===== config.mk =====
export PLATFORM = ihp-sg13g2
export DESIGN_NAME = ws2812_rx
export DESIGN_NICKNAME = d
export VERILOG_FILES = /design/src/rtl/ws2812_rx.sv
export SDC_FILE = /design/constraint.sdc
export NUM_CORES = 1
export LEC_CHECK = 0
export BUFFER_PORTS_ARGS = -buffer_cell sg13g2_buf_2
export CORE_MARGIN = 20
export CORE_UTILIZATION = 53
export CTS_CLUSTER_DIAMETER = 120
export DETAILED_ROUTE_END_ITERATION = 10
export GPL_TIMING_DRIVEN = 0
export PLACE_DENSITY = 0.74
export SETUP_SLACK_MARGIN = 0.1
export SYNTH_ARGS = -nofsm -noshare
export SYNTH_HDL_FRONTEND = slang
export SYNTH_SLANG_ARGS = --single-unit

===== constraint.sdc =====
create_clock -name clock -period 2.94 [get_ports clock]
set_input_delay 0.882 -clock clock [delete_from_list [all_inputs] [get_ports clock]]
set_output_delay 0.882 -clock clock [all_outputs]
set_load 0.01 [all_outputs]

===== src/rtl/ws2812_rx.sv =====
// WS2812 single-wire receiver: pulse-width decoding into {red, green, blue} pixel words with frame and error strobes.
// Daisy-chain forwarding of the line after NUM_LEDS words is enabled by defining WS2812_RX_PASSTHRU_EN.
module ws2812_rx #(
  parameter int CLK_FREQ  = 20_000_000,
  parameter int NUM_LEDS  = 256,
  parameter int T_MIN     = int'(longint'(CLK_FREQ) * 2 / 10_000_000),
  parameter int T_THR     = int'(longint'(CLK_FREQ) * 6 / 10_000_000),
  parameter int T_MAX     = int'(longint'(CLK_FREQ) * 12 / 10_000_000),
  parameter int LATCH_DET = int'(longint'(CLK_FREQ) * 50 / 1_000_000)
) (
  input  logic                            clock,
  input  logic                            reset,
  input  logic                            i_in,
  output logic                            o_valid,
  output logic [23:0]                     o_color,
  output logic [8:0]                      o_led_idx,
  output logic                            o_frame_done,
  output logic [$clog2(NUM_LEDS+1)-1:0]   o_led_count,
  output logic                            o_err,
  output logic                            o_busy,
  output logic                            o_out
);
  localparam int LW = $clog2(NUM_LEDS + 1);
  localparam int HW = ($clog2(T_MAX + 2) < 5) ? 5 : $clog2(T_MAX + 2);
  localparam logic [HW-1:0] MIN_W   = HW'(T_MIN);
  localparam logic [HW-1:0] THR_W   = HW'(T_THR);
  localparam logic [HW-1:0] MAX_W   = HW'(T_MAX);
  localparam logic [17:0]   LATCH_W = 18'(LATCH_DET);
  localparam logic [LW-1:0] NUM_W   = LW'(NUM_LEDS);

  typedef struct packed {
    logic [7:0] red;
    logic [7:0] green;
    logic [7:0] blue;
  } color_t;

  typedef enum logic [1:0] {SYNC, LOW, HIGH} state_t;

  state_t          state, state_nx;
  logic            sync1, in_s, in_d;
  logic [HW-1:0]   high_ctr, high_nx;
  logic [17:0]     low_ctr, low_nx;
  logic [4:0]      bit_cnt, bit_nx;
  logic [LW-1:0]   led_idx, idx_nx, count_nx;
  logic [23:0]     shreg, shreg_nx, shifted;
  logic [8:0]      lidx_nx;
  color_t          color_nx;
  logic            valid_nx, done_nx, err_nx, out_nx;
  logic            rise, fall;

  assign rise    = in_s & ~in_d;
  assign fall    = ~in_s & in_d;
  assign shifted = {shreg[22:0], (high_ctr >= THR_W)};
  assign o_busy  = (state != SYNC) && ((led_idx != '0) || (bit_cnt != '0) || (state == HIGH));

  always_comb begin
    state_nx = state;
    high_nx  = high_ctr;
    low_nx   = low_ctr;
    bit_nx   = bit_cnt;
    idx_nx   = led_idx;
    shreg_nx = shreg;
    valid_nx = 1'b0;
    done_nx  = 1'b0;
    err_nx   = 1'b0;
    color_nx = o_color;
    lidx_nx  = o_led_idx;
    count_nx = o_led_count;
    case (state)
      SYNC: begin
        if (in_s) begin
          low_nx = '0;
        end else if (low_ctr == LATCH_W) begin
          state_nx = LOW;
          bit_nx   = '0;
          idx_nx   = '0;
          shreg_nx = '0;
        end else begin
          low_nx = low_ctr + 18'd1;
        end
      end
      LOW: begin
        if (rise) begin
          state_nx = HIGH;
          high_nx  = HW'(1);
          low_nx   = '0;
        end else if (low_ctr != LATCH_W) begin
          low_nx = low_ctr + 18'd1;
        end else if ((led_idx != '0) || (bit_cnt != '0)) begin
          // Latch gap ends the frame; a half-received word is also an error.
          done_nx  = 1'b1;
          count_nx = led_idx;
          err_nx   = (bit_cnt != '0);
          bit_nx   = '0;
          idx_nx   = '0;
          shreg_nx = '0;
        end
      end
      HIGH: begin
        if (high_ctr > MAX_W) begin
          err_nx   = 1'b1;
          state_nx = SYNC;
          low_nx   = '0;
        end else if (fall) begin
          if (high_ctr < MIN_W) begin
            err_nx   = 1'b1;
            state_nx = SYNC;
            low_nx   = '0;
          end else begin
            state_nx = LOW;
            shreg_nx = shifted;
            if (bit_cnt == 5'd23) begin
              bit_nx = '0;
              if (led_idx < NUM_W) begin
                valid_nx       = 1'b1;
                color_nx.green = shifted[23:16];
                color_nx.red   = shifted[15:8];
                color_nx.blue  = shifted[7:0];
                lidx_nx        = 9'(led_idx);
                idx_nx         = led_idx + 1'b1;
              end
            end else begin
              bit_nx = bit_cnt + 5'd1;
            end
          end
        end else if (high_ctr != '1) begin
          high_nx = high_ctr + 1'b1;
        end
      end
      default: state_nx = SYNC;
    endcase
  end

`ifdef WS2812_RX_PASSTHRU_EN
  // Next-state terms so forwarding drops in the same cycle as a frame end or error.
  assign out_nx = (state_nx != SYNC) && (idx_nx == NUM_W) && in_s;
`else
  assign out_nx = 1'b0;
`endif

  always_ff @(posedge clock) begin
    if (reset) begin
      state        <= SYNC;
      sync1        <= 1'b0;
      in_s         <= 1'b0;
      in_d         <= 1'b0;
      high_ctr     <= '0;
      low_ctr      <= '0;
      bit_cnt      <= '0;
      led_idx      <= '0;
      shreg        <= '0;
      o_valid      <= 1'b0;
      o_color      <= '0;
      o_led_idx    <= '0;
      o_frame_done <= 1'b0;
      o_led_count  <= '0;
      o_err        <= 1'b0;
      o_out        <= 1'b0;
    end else begin
      sync1        <= i_in;
      in_s         <= sync1;
      in_d         <= in_s;
      state        <= state_nx;
      high_ctr     <= high_nx;
      low_ctr      <= low_nx;
      bit_cnt      <= bit_nx;
      led_idx      <= idx_nx;
      shreg        <= shreg_nx;
      o_valid      <= valid_nx;
      o_color      <= color_nx;
      o_led_idx    <= lidx_nx;
      o_frame_done <= done_nx;
      o_led_count  <= count_nx;
      o_err        <= err_nx;
      o_out        <= out_nx;
    end
  end
endmodule

==> results of run 1 <==
==> metrics by stage <==
step	hold slack [ns]	setup WS [ns]
floorplan	0.2464	1.315
global placement	0.2506	1.087
detailed placement	0.2548	0.8358
CTS	0.2711	0.5851
global route	0.2629	0.4612
finish	0.2630	0.5875
==> worst paths after layout <==
check	slack (ns)	start	depth (start not counted)	endpoint
worst max-delay path	0.59	led_idx[5]	7	o_busy
worst min-delay path	0.26	sync1	1	in_s
worst max register to register	0.80	low_ctr[11]	10	shreg[22]
worst min register to register	0.26	sync1	1	in_s
==> worst max-delay path: stages (launching register included) <==
cell and delay, ns:
dfrbpq_1 0.17, buf_2 0.07, buf_1 0.15, nor4_1 0.24, nand4_1 0.16, buf_2 0.13, mux2_1 0.13, buf_2 0.09
==> logic make-up (layout without fill, tap and decap cells) <==
| logic type | after synthesis | count (layout) | share of synthesized area, % |
|---|---|---|---|
| AOI/OAI and AO/OA | 127 | 127 | 12.25 |
| xor gates and xnor gates | 18 | 18 | 2.649 |
| buffers and inverters | 66 | 166 | 5.408 |
| DFF | 110 | 110 | 54.64 |
| muxes | 3 | 3 | 0.5519 |
| other | 2 | 111 | 0.1472 |
| and+or+nand+nor | 280 | 280 | 24.36 |
==> where the power goes <==
group          total [W]  switching, W  internal, W
sequential       0.00203    0.00000328      0.00203
clock           0.000760      0.000346     0.000413
combinational   0.000116     0.0000832    0.0000331
total            0.00291      0.000433      0.00248
==> cells in the final DEF (no fill, tap or decap), drive strengths merged, types with 10 or more instances in the layout <==
| cell type | n |
|---|---|
| o21ai | 21 |
| inv | 13 |
| xor2 | 16 |
| nor3 | 12 |
| dfrbpq | 110 |
| and2 | 11 |
| buf | 153 |
| nor2b | 10 |
| nand2 | 121 |
| tiehi | 110 |
| nand4 | 13 |
| nor2 | 41 |
| a21oi | 92 |
| nand3 | 36 |
==> flip-flops by register name, indices dropped and copies added, names as in the netlist <==
register and cells:
bit_cnt 5, high_ctr 5, in_d 1, in_s 1, led_idx 9, low_ctr 18
o_color 24, o_err 1, o_frame_done 1, o_led_count 9, o_led_idx 9, o_valid 1
shreg 23, state 2, sync1 1
==> layer usage <==
layer | track usage, % | vias up
Metal1 | - | 2456
Metal4 | 0.01462 | 0
Metal3 | 12.82 | 95
Metal5 | 0 | -
Metal2 | 21.13 | 2055
==> final cells by class <==
class	instances	area share, %
timing repair buffer	81	5.739
clock buffer	17	3.341
sequential	110	45.94
inverter	11	0.5104
buffer	55	4.037
multi-input combinational	428	33.47
tie	111	6.868
clock inverter	2	0.09281
==> results.cfg, run 1 <==
[route]
via_per_inst = 5.652
detail-route-antenna-nets = 0
wire_per_inst_um = 22.46
wl_metal4_um = 400
vias = 4606
drcViolationCount = 0
firstDrtPassIters = 5
drt-total-wl_mm = 18.31
wl_metal2_mm = 10.09
maxUsedRoutingLayer = Metal4
wl_metal3_mm = 7.813
initialDrtViolationCount = 235

[clock_tree]
insertion_delay_ns = 0.34
post-cts-setup-buffers = 0
cts_made_buffers = 17
hold_buffers = 0
cts-resized-gates = 0
clock_path_buffers = 2
cts_tree = built
cts_max_level = 4
root_buffer = buf_4
clkSinkCount = 110
path_clk_slew_ns = 0.04

[place]
io_buffers = 47
place_congestion = 0.4834
dp_cells = 796
placed_cell_area_mm2 = 0.01133
hpwlAfterDp_mm = 14.32

[yosys]
synth_seq_cells = 110
syn_area_mm2 = 0.009863
yosys_warnings = 1
synth_top_cell_by_area = dfrbpq_1
synth.distinct_cells = 34
syn_area_per_cell_um2 = 16.28
yosys-top-cells-count = 121 x nand2_1, 110 x dfrbpq_1, 92 x a21oi_1, 41 x nor2_1
synthDominantCellAreaShare_pct = 54.64
synth_flop_cell = dfrbpq_1
yosysSeqAreaShare_pct = 54.64
synth_cells = 606
yosysMostFrequentCell = nand2_1
synthTopCellsByArea = dfrbpq_1 55%, nand2_1 8.9%, a21oi_1 8.5%, nand3_1 3.3%, nor2_1 3.0%

[sta]
fin_skew_ns = 0.006283
rsz0062_at_grt = false
finalSetupViolations = 0
fin_crit_ns = 2.353
drv_fanout = 1
hold_viol = 0
fmax_mhz = 425.1
worst_pin_slew_ns = 0.4158
setup_tns_ns = 0
slew-limit-headroom_pct = 83.42
timing.final.crit_share_pct = 80.02
slew_viol_final = 0

[final_layout]
area_delta_synth_final_pct = 18.93
postLayoutCellArea_mm2 = 0.01173
nets = 818
nFillCells = 928
multiInputGateArea_mm2 = 0.003926
final_util_pct = 65.27
antennaDiodeCount = 0
drive_above_1_share_pct = 10.67
seq_area_mm2 = 0.005389
instances_no_fill = 815

[global_route]
grt_use_total_pct = 8.247
antenna_found_initial = 0
grt_pass1_wl_mm = 29.68
grt_pass1_vias = 4710
grt_overflow = 0
grt_max_degree = 17

[critical_path]
critical_path_class = flip-flop to output pin
crit_fanout = 8
critPathArrivalTime_ns = 1.47
cp-end-kind = output pin
required_ns = 2.06
setup.worst_path.start_class = flip-flop

[floorplanning]
core_area_mm2 = 0.01797
die_h_um = 176.4
rows = 35
io_pins = 50
tap_cells = 0
start_util_pct = 54.88
die_w_um = 176.4
design.die.area_mm2 = 0.03112

[run_status]
status = complete, but fails checks
violations = max-fanout violations

[job]
maxCapViolations = 0

[hold_path]
hp-class = flip-flop to flip-flop

[power]
power_per_cell_area_mw_per_mm2 = 248.0
p_leak_nw = 434.5
finalPower_w = 0.002909
max-vdd-ir-drop_mv = 2.856
No activity file was read; power rests on OpenSTA's default activity.
==> run 2: changes to the inputs <==
Clock period 2.94 ns to 2.4 ns, I/O delays scaled along.
==> run 2 against run 1 <==
Cell count grew 0.12%. Non-clock buffer count grew 1. Worst hold slack hardly changed. Critical endpoint unchanged. Highest routed layer is now Metal5. Utilization rose by 0.10 points. Via count grew 0.59%. The flow still finishes with violations (max-fanout violations). Design area grew 0.15%. First-iteration DRC count decreased by 9.8%. Combinational power up 23%. Count of clock-buffer cells in the layout stayed put. Power increased by 22%. Sequential share of layout area fell by 0.071 points. Critical path depth stayed put.
==> results.cfg, run 2 (synthesis gave the netlist of run 1 again) <==
[critical_path]
required_ns = 1.68
r2r_cells = 10
crit_fanout = 8
critPathArrivalTime_ns = 1.42
cp-end-kind = output pin
setup.worst_path.start_class = flip-flop
critical_path_class = flip-flop to output pin

[final_layout]
instances_no_fill = 816
nFillCells = 927
nets = 819
postLayoutCellArea_mm2 = 0.01175
final_common_cell = nand2_1
max_flop_register = o_color
area_delta_synth_final_pct = 19.11
largestRegisters = o_color (24), shreg (23), low_ctr (18)
drive_above_1_share_pct = 10.78
final_cell_mix = 121 x nand2_1, 110 x dfrbpq_1, 110 x tiehi, 92 x a21oi_1, 71 x buf_1
largest_reg_flops = 24
antennaDiodeCount = 0

[run_status]
violations = max-fanout violations
status = complete, but fails checks

[hold_path]
whs_path_depth = 1
hp-class = flip-flop to flip-flop

[route]
via_per_inst = 5.678
drt-total-wl_mm = 18.35
wl_metal3_mm = 7.802
drcViolationCount = 0
wire_per_inst_um = 22.49
initialDrtViolationCount = 212
detail-route-antenna-nets = 0
wl_metal4_um = 494
firstDrtPassIters = 5
vias = 4633
wl_metal2_mm = 10.05

[floorplanning]
design.die.area_mm2 = 0.03112
die_w_um = 176.4
io_pins = 50
core_area_mm2 = 0.01797
die_h_um = 176.4
start_util_pct = 54.88
tap_cells = 0
rows = 35

[power]
switching_share_pct = 14.86
max-vdd-ir-drop_mv = 3.499
combinationalPowerShare_pct = 4.0
p_leak_nw = 433.6
power_per_cell_area_mw_per_mm2 = 303.3
p_int_w = 0.003034
finalPower_w = 0.003564
sequentialPowerShare_pct = 69.9
power_switching_w = 0.0005296
clockPowerShare_pct = 26.1

[place]
dp_cells = 796
hpwlAfterDp_mm = 14.32
placed_cell_area_mm2 = 0.01133
io_buffers = 47
place_congestion = 0.4834

[sta]
fmax_mhz = 468.0
timing.final.crit_share_pct = 89.04
fin_skew_ns = 0.006420
worst_pin_slew_ns = 0.3754
hold_viol = 0
setup_tns_ns = 0
finalSetupViolations = 0
hold_ws_ns = 0.2627
fin_crit_ns = 2.137
slew-limit-headroom_pct = 85.03
slew_viol_final = 0
drv_fanout = 1
rsz0062_at_grt = false

[global_route]
grt_pass1_wl_mm = 29.68
antenna_found_initial = 0
grt_use_total_pct = 8.247
grt_overflow = 0
grt_pass1_vias = 4710
grt_max_degree = 17

[clock_tree]
root_buffer = buf_4
path_clk_slew_ns = 0.04
insertion_delay_ns = 0.34
cts_max_level = 4
clock_path_buffers = 2
cts_tree = built
clkSinkCount = 110
cts_made_buffers = 17

[job]
maxCapViolations = 0
-- run 2: changes by cell type in the layout (fill, tap and decap cells not counted) --
| cell | before | now |
|---|---|---|
| buf_1 | 70 | 71 |
| nor4_1 | 5 | 4 |
| nor4_2 | 1 | 2 |
-- run 2: worst paths after layout --
path / start / to / slack, ns
min: sync1 / in_s / 0.26
min reg2reg: sync1 / in_s / 0.26
max: led_idx[5] / o_busy / 0.26
max reg2reg: low_ctr[11] / shreg[22] / 0.30
-- run 2: critical path: stages (launching register included) --
cell and delay, ns:
dfrbpq_1 0.17, buf_2 0.07, buf_1 0.16, nor4_2 0.19
nand4_1 0.15, buf_2 0.13, mux2_1 0.13, buf_2 0.09
-- run 2: final cells by class --
type	count	area, um2	share of cell area, %
clock inverters	2	10.89	0.09266
inverters	11	59.88	0.5097
multi-input cells	428	3937	33.51
repair buffers	82	680.4	5.792
tie cells	111	805.6	6.857
flip-flops and latches	110	5389	45.87
clock buffers	17	391.9	3.336
plain buffers	55	473.6	4.031
-- run 2: power groups by stage --
| stage | logic (W) | clock network, W | registers, W |
|---|---|---|---|
| after global placement | 0.000124 | 0 | 0.00252 |
| after detailed placement | 0.000138 | 0 | 0.00252 |
| after global routing | 0.000161 | 0.00102 | 0.00249 |
| after floorplan | 0.0000963 | 0 | 0.00252 |
| after CTS | 0.000139 | 0.000956 | 0.00249 |
| final | 0.000143 | 0.000930 | 0.00249 |
-- run 2: metal layers --
layer | up-vias | GRT usage (%) | share of wire (%)
Metal1 | 2455 | - | -
Metal2 | 2061 | 21.13 | 55
Metal3 | 115 | 12.82 | 43
Metal4 | 2 | 0.01462 | 2.7
Metal5 | - | 0 | 0.011
-- run 2: per-stage QoR --
step / setup slack, ns / util [%]
2_1_floorplan: 0.9371 / -
3_3_place_gp: 0.7086 / 61.66
3_5_place_dp: 0.2958 / 63.03
4_1_cts: 0.2071 / 65.27
5_1_grt: 0.1163 / 65.37
6_report: 0.2630 / 65.37
-- run 2: what timing repair did --
| action | 4_1_cts | 5_1_grt |
|---|---|---|
| resized for setup | 0 | 1 |
| hold buffers | 0 | 0 |
| setup buffers | 0 | 1 |
| setup endpoints to repair | 0 | 7 |
==> run 3: changes to the inputs <==
Settings changed: MAX_ROUTING_LAYER set to Metal4.
==> run 3 against run 2 <==
The flow still finishes with violations (max-fanout violations). Worst hold slack better by 0.0034 ns. Via count down 0.30%. Sequential power about the same. Clock power about the same. Design area about the same. Non-clock buffer count down 1. Routed wire length about the same. Flip-flop and latch count unchanged. Critical path type unchanged.
==> results.cfg, run 3 (synthesis gave the netlist of run 1 again) <==
[run_status]
status = complete, but fails checks
violations = max-fanout violations

[clock_tree]
clkSinkCount = 110
clock_path_buffers = 2
hold_buffers = 0
cts_tree = built
cts_max_level = 4
post-cts-setup-buffers = 0
root_buffer = buf_4
insertion_delay_ns = 0.34
path_clk_slew_ns = 0.04
cts_made_buffers = 17

[route]
drcViolationCount = 0
wire_per_inst_um = 22.51
vias = 4619
detail-route-antenna-nets = 0
initialDrtViolationCount = 202
drt-total-wl_mm = 18.34
via_per_inst = 5.667
firstDrtPassIters = 4

[sta]
fmax_mhz = 468.9
fin_skew_ns = 0.006178
finalSetupViolations = 0
slew-limit-headroom_pct = 84.54
worst_pin_slew_ns = 0.3876
timing.final.crit_share_pct = 88.86
drv_fanout = 1
setup_tns_ns = 0
hold_ws_ns = 0.2661
fin_crit_ns = 2.133
rsz0062_at_grt = false
hold_viol = 0
slew_viol_final = 0

[critical_path]
critical_path_class = flip-flop to output pin
critPathArrivalTime_ns = 1.41
crit_chain = buf_2 > buf_1 > nor4_2 > nand4_1 > buf_2 > mux2_1 > buf_2
regToRegSetupSlack_ns = 0.29
crit_path_max_incr_delay_ns = 0.19
r2r-start = low_ctr[11]
crit_fanout = 8
crit_top_cell = buf_2
path_depth = 7
crit_end = o_busy
setup.worst_path.start_class = flip-flop
cp-end-kind = output pin
r2r_cells = 10
crit_family = buffers and inverters
path_buf_inv = 4
cp_slowest_cell = nor4_2
crit_start = led_idx[5]
r2r-end = shreg[22]
required_ns = 1.68

[global_route]
use_metal4_pct = 0.1754
use_metal2_pct = 21.13
grt_use_total_pct = 11.49
grt_overflow = 0
grt_pass1_vias = 4750
grt_max_degree = 17
grt_pass1_wl_mm = 29.78
gr-usage-metal3_pct = 12.76
grt_busiest_layer = Metal2
antenna_found_initial = 0

[final_layout]
largestRegisters = o_color (24), shreg (23), low_ctr (18)
final_cell_mix = 121 x nand2_1, 110 x dfrbpq_1, 110 x tiehi, 92 x a21oi_1, 70 x buf_1
max_flop_register = o_color
antennaDiodeCount = 0
final_common_cell = nand2_1
drive_above_1_share_pct = 10.80
nets = 818
area_delta_synth_final_pct = 19.04
instances_no_fill = 815
largest_reg_flops = 24

[place]
place_congestion = 0.5942
dp_cells = 796
io_buffers = 47
hpwlAfterDp_mm = 14.32

[floorplanning]
die_w_um = 176.4
io_pins = 50
tap_cells = 0
start_util_pct = 54.88
die_h_um = 176.4
rows = 35
core_area_mm2 = 0.01797
design.die.area_mm2 = 0.03112

[power]
p_leak_nw = 434.3
max-vdd-ir-drop_mv = 3.497
power_per_cell_area_mw_per_mm2 = 303.7
finalPower_w = 0.003565

[hold_path]
hp-class = flip-flop to flip-flop

[job]
maxCapViolations = 0
## run 3: cell count changes in the layout (fill, tap and decap cells not counted), sizes merged
cell  previous run  this run
buf            154       153
## run 3: layout make-up
class,instances,area [um2]
Fill cell,926,6231
Sequential cell,110,5389
Multi-Input combinational cell,428,3937
Tie cell,111,805.6
Timing Repair Buffer,81,673.1
Buffer,55,473.6
Clock buffer,17,391.9
Inverter,11,59.88
Clock inverter,2,10.89
## run 3: what timing repair did
item / 4_1_cts / 5_1_grt
resized for setup: 0 / 1
endpoints found under the setup margin: 0 / 7
hold endpoints to repair: 0 / 0
## run 3: stage by stage
stage | utilization [%] | cell area (um2) | worst slack (ns)
global placement | 61.66 | 11080 | 0.7086
detailed placement | 63.03 | 11330 | 0.2958
floorplan | - | 10650 | 0.9371
global route | 65.33 | 11740 | 0.09022
CTS | 65.27 | 11730 | 0.2071
finish | 65.33 | 11740 | 0.2675
## run 3: power breakdown
group	switching, W	internal [W]
Sequential	0.00000404	0.00249
Clock	0.000427	0.000506
Combinational	0.000101	0.0000405
Total	0.000532	0.00303
## run 3: layer usage
layer / wire, um / part of all wire, %
Metal2: 9978 / 54
Metal3: 7826 / 43
Metal4: 537 / 2.9
Metal5: 0 / 0
## run 3: how the worst min path moves through the flow
stage | from | to | slack (ns) | cells past startpoint
finish | sync1 | in_s | 0.27 | 1
global route | sync1 | in_s | 0.28 | 1
CTS | sync1 | in_s | 0.27 | 1
detailed placement | sync1 | in_s | 0.25 | 1
global placement | sync1 | in_s | 0.25 | 1
floorplan | sync1 | in_s | 0.25 | 1
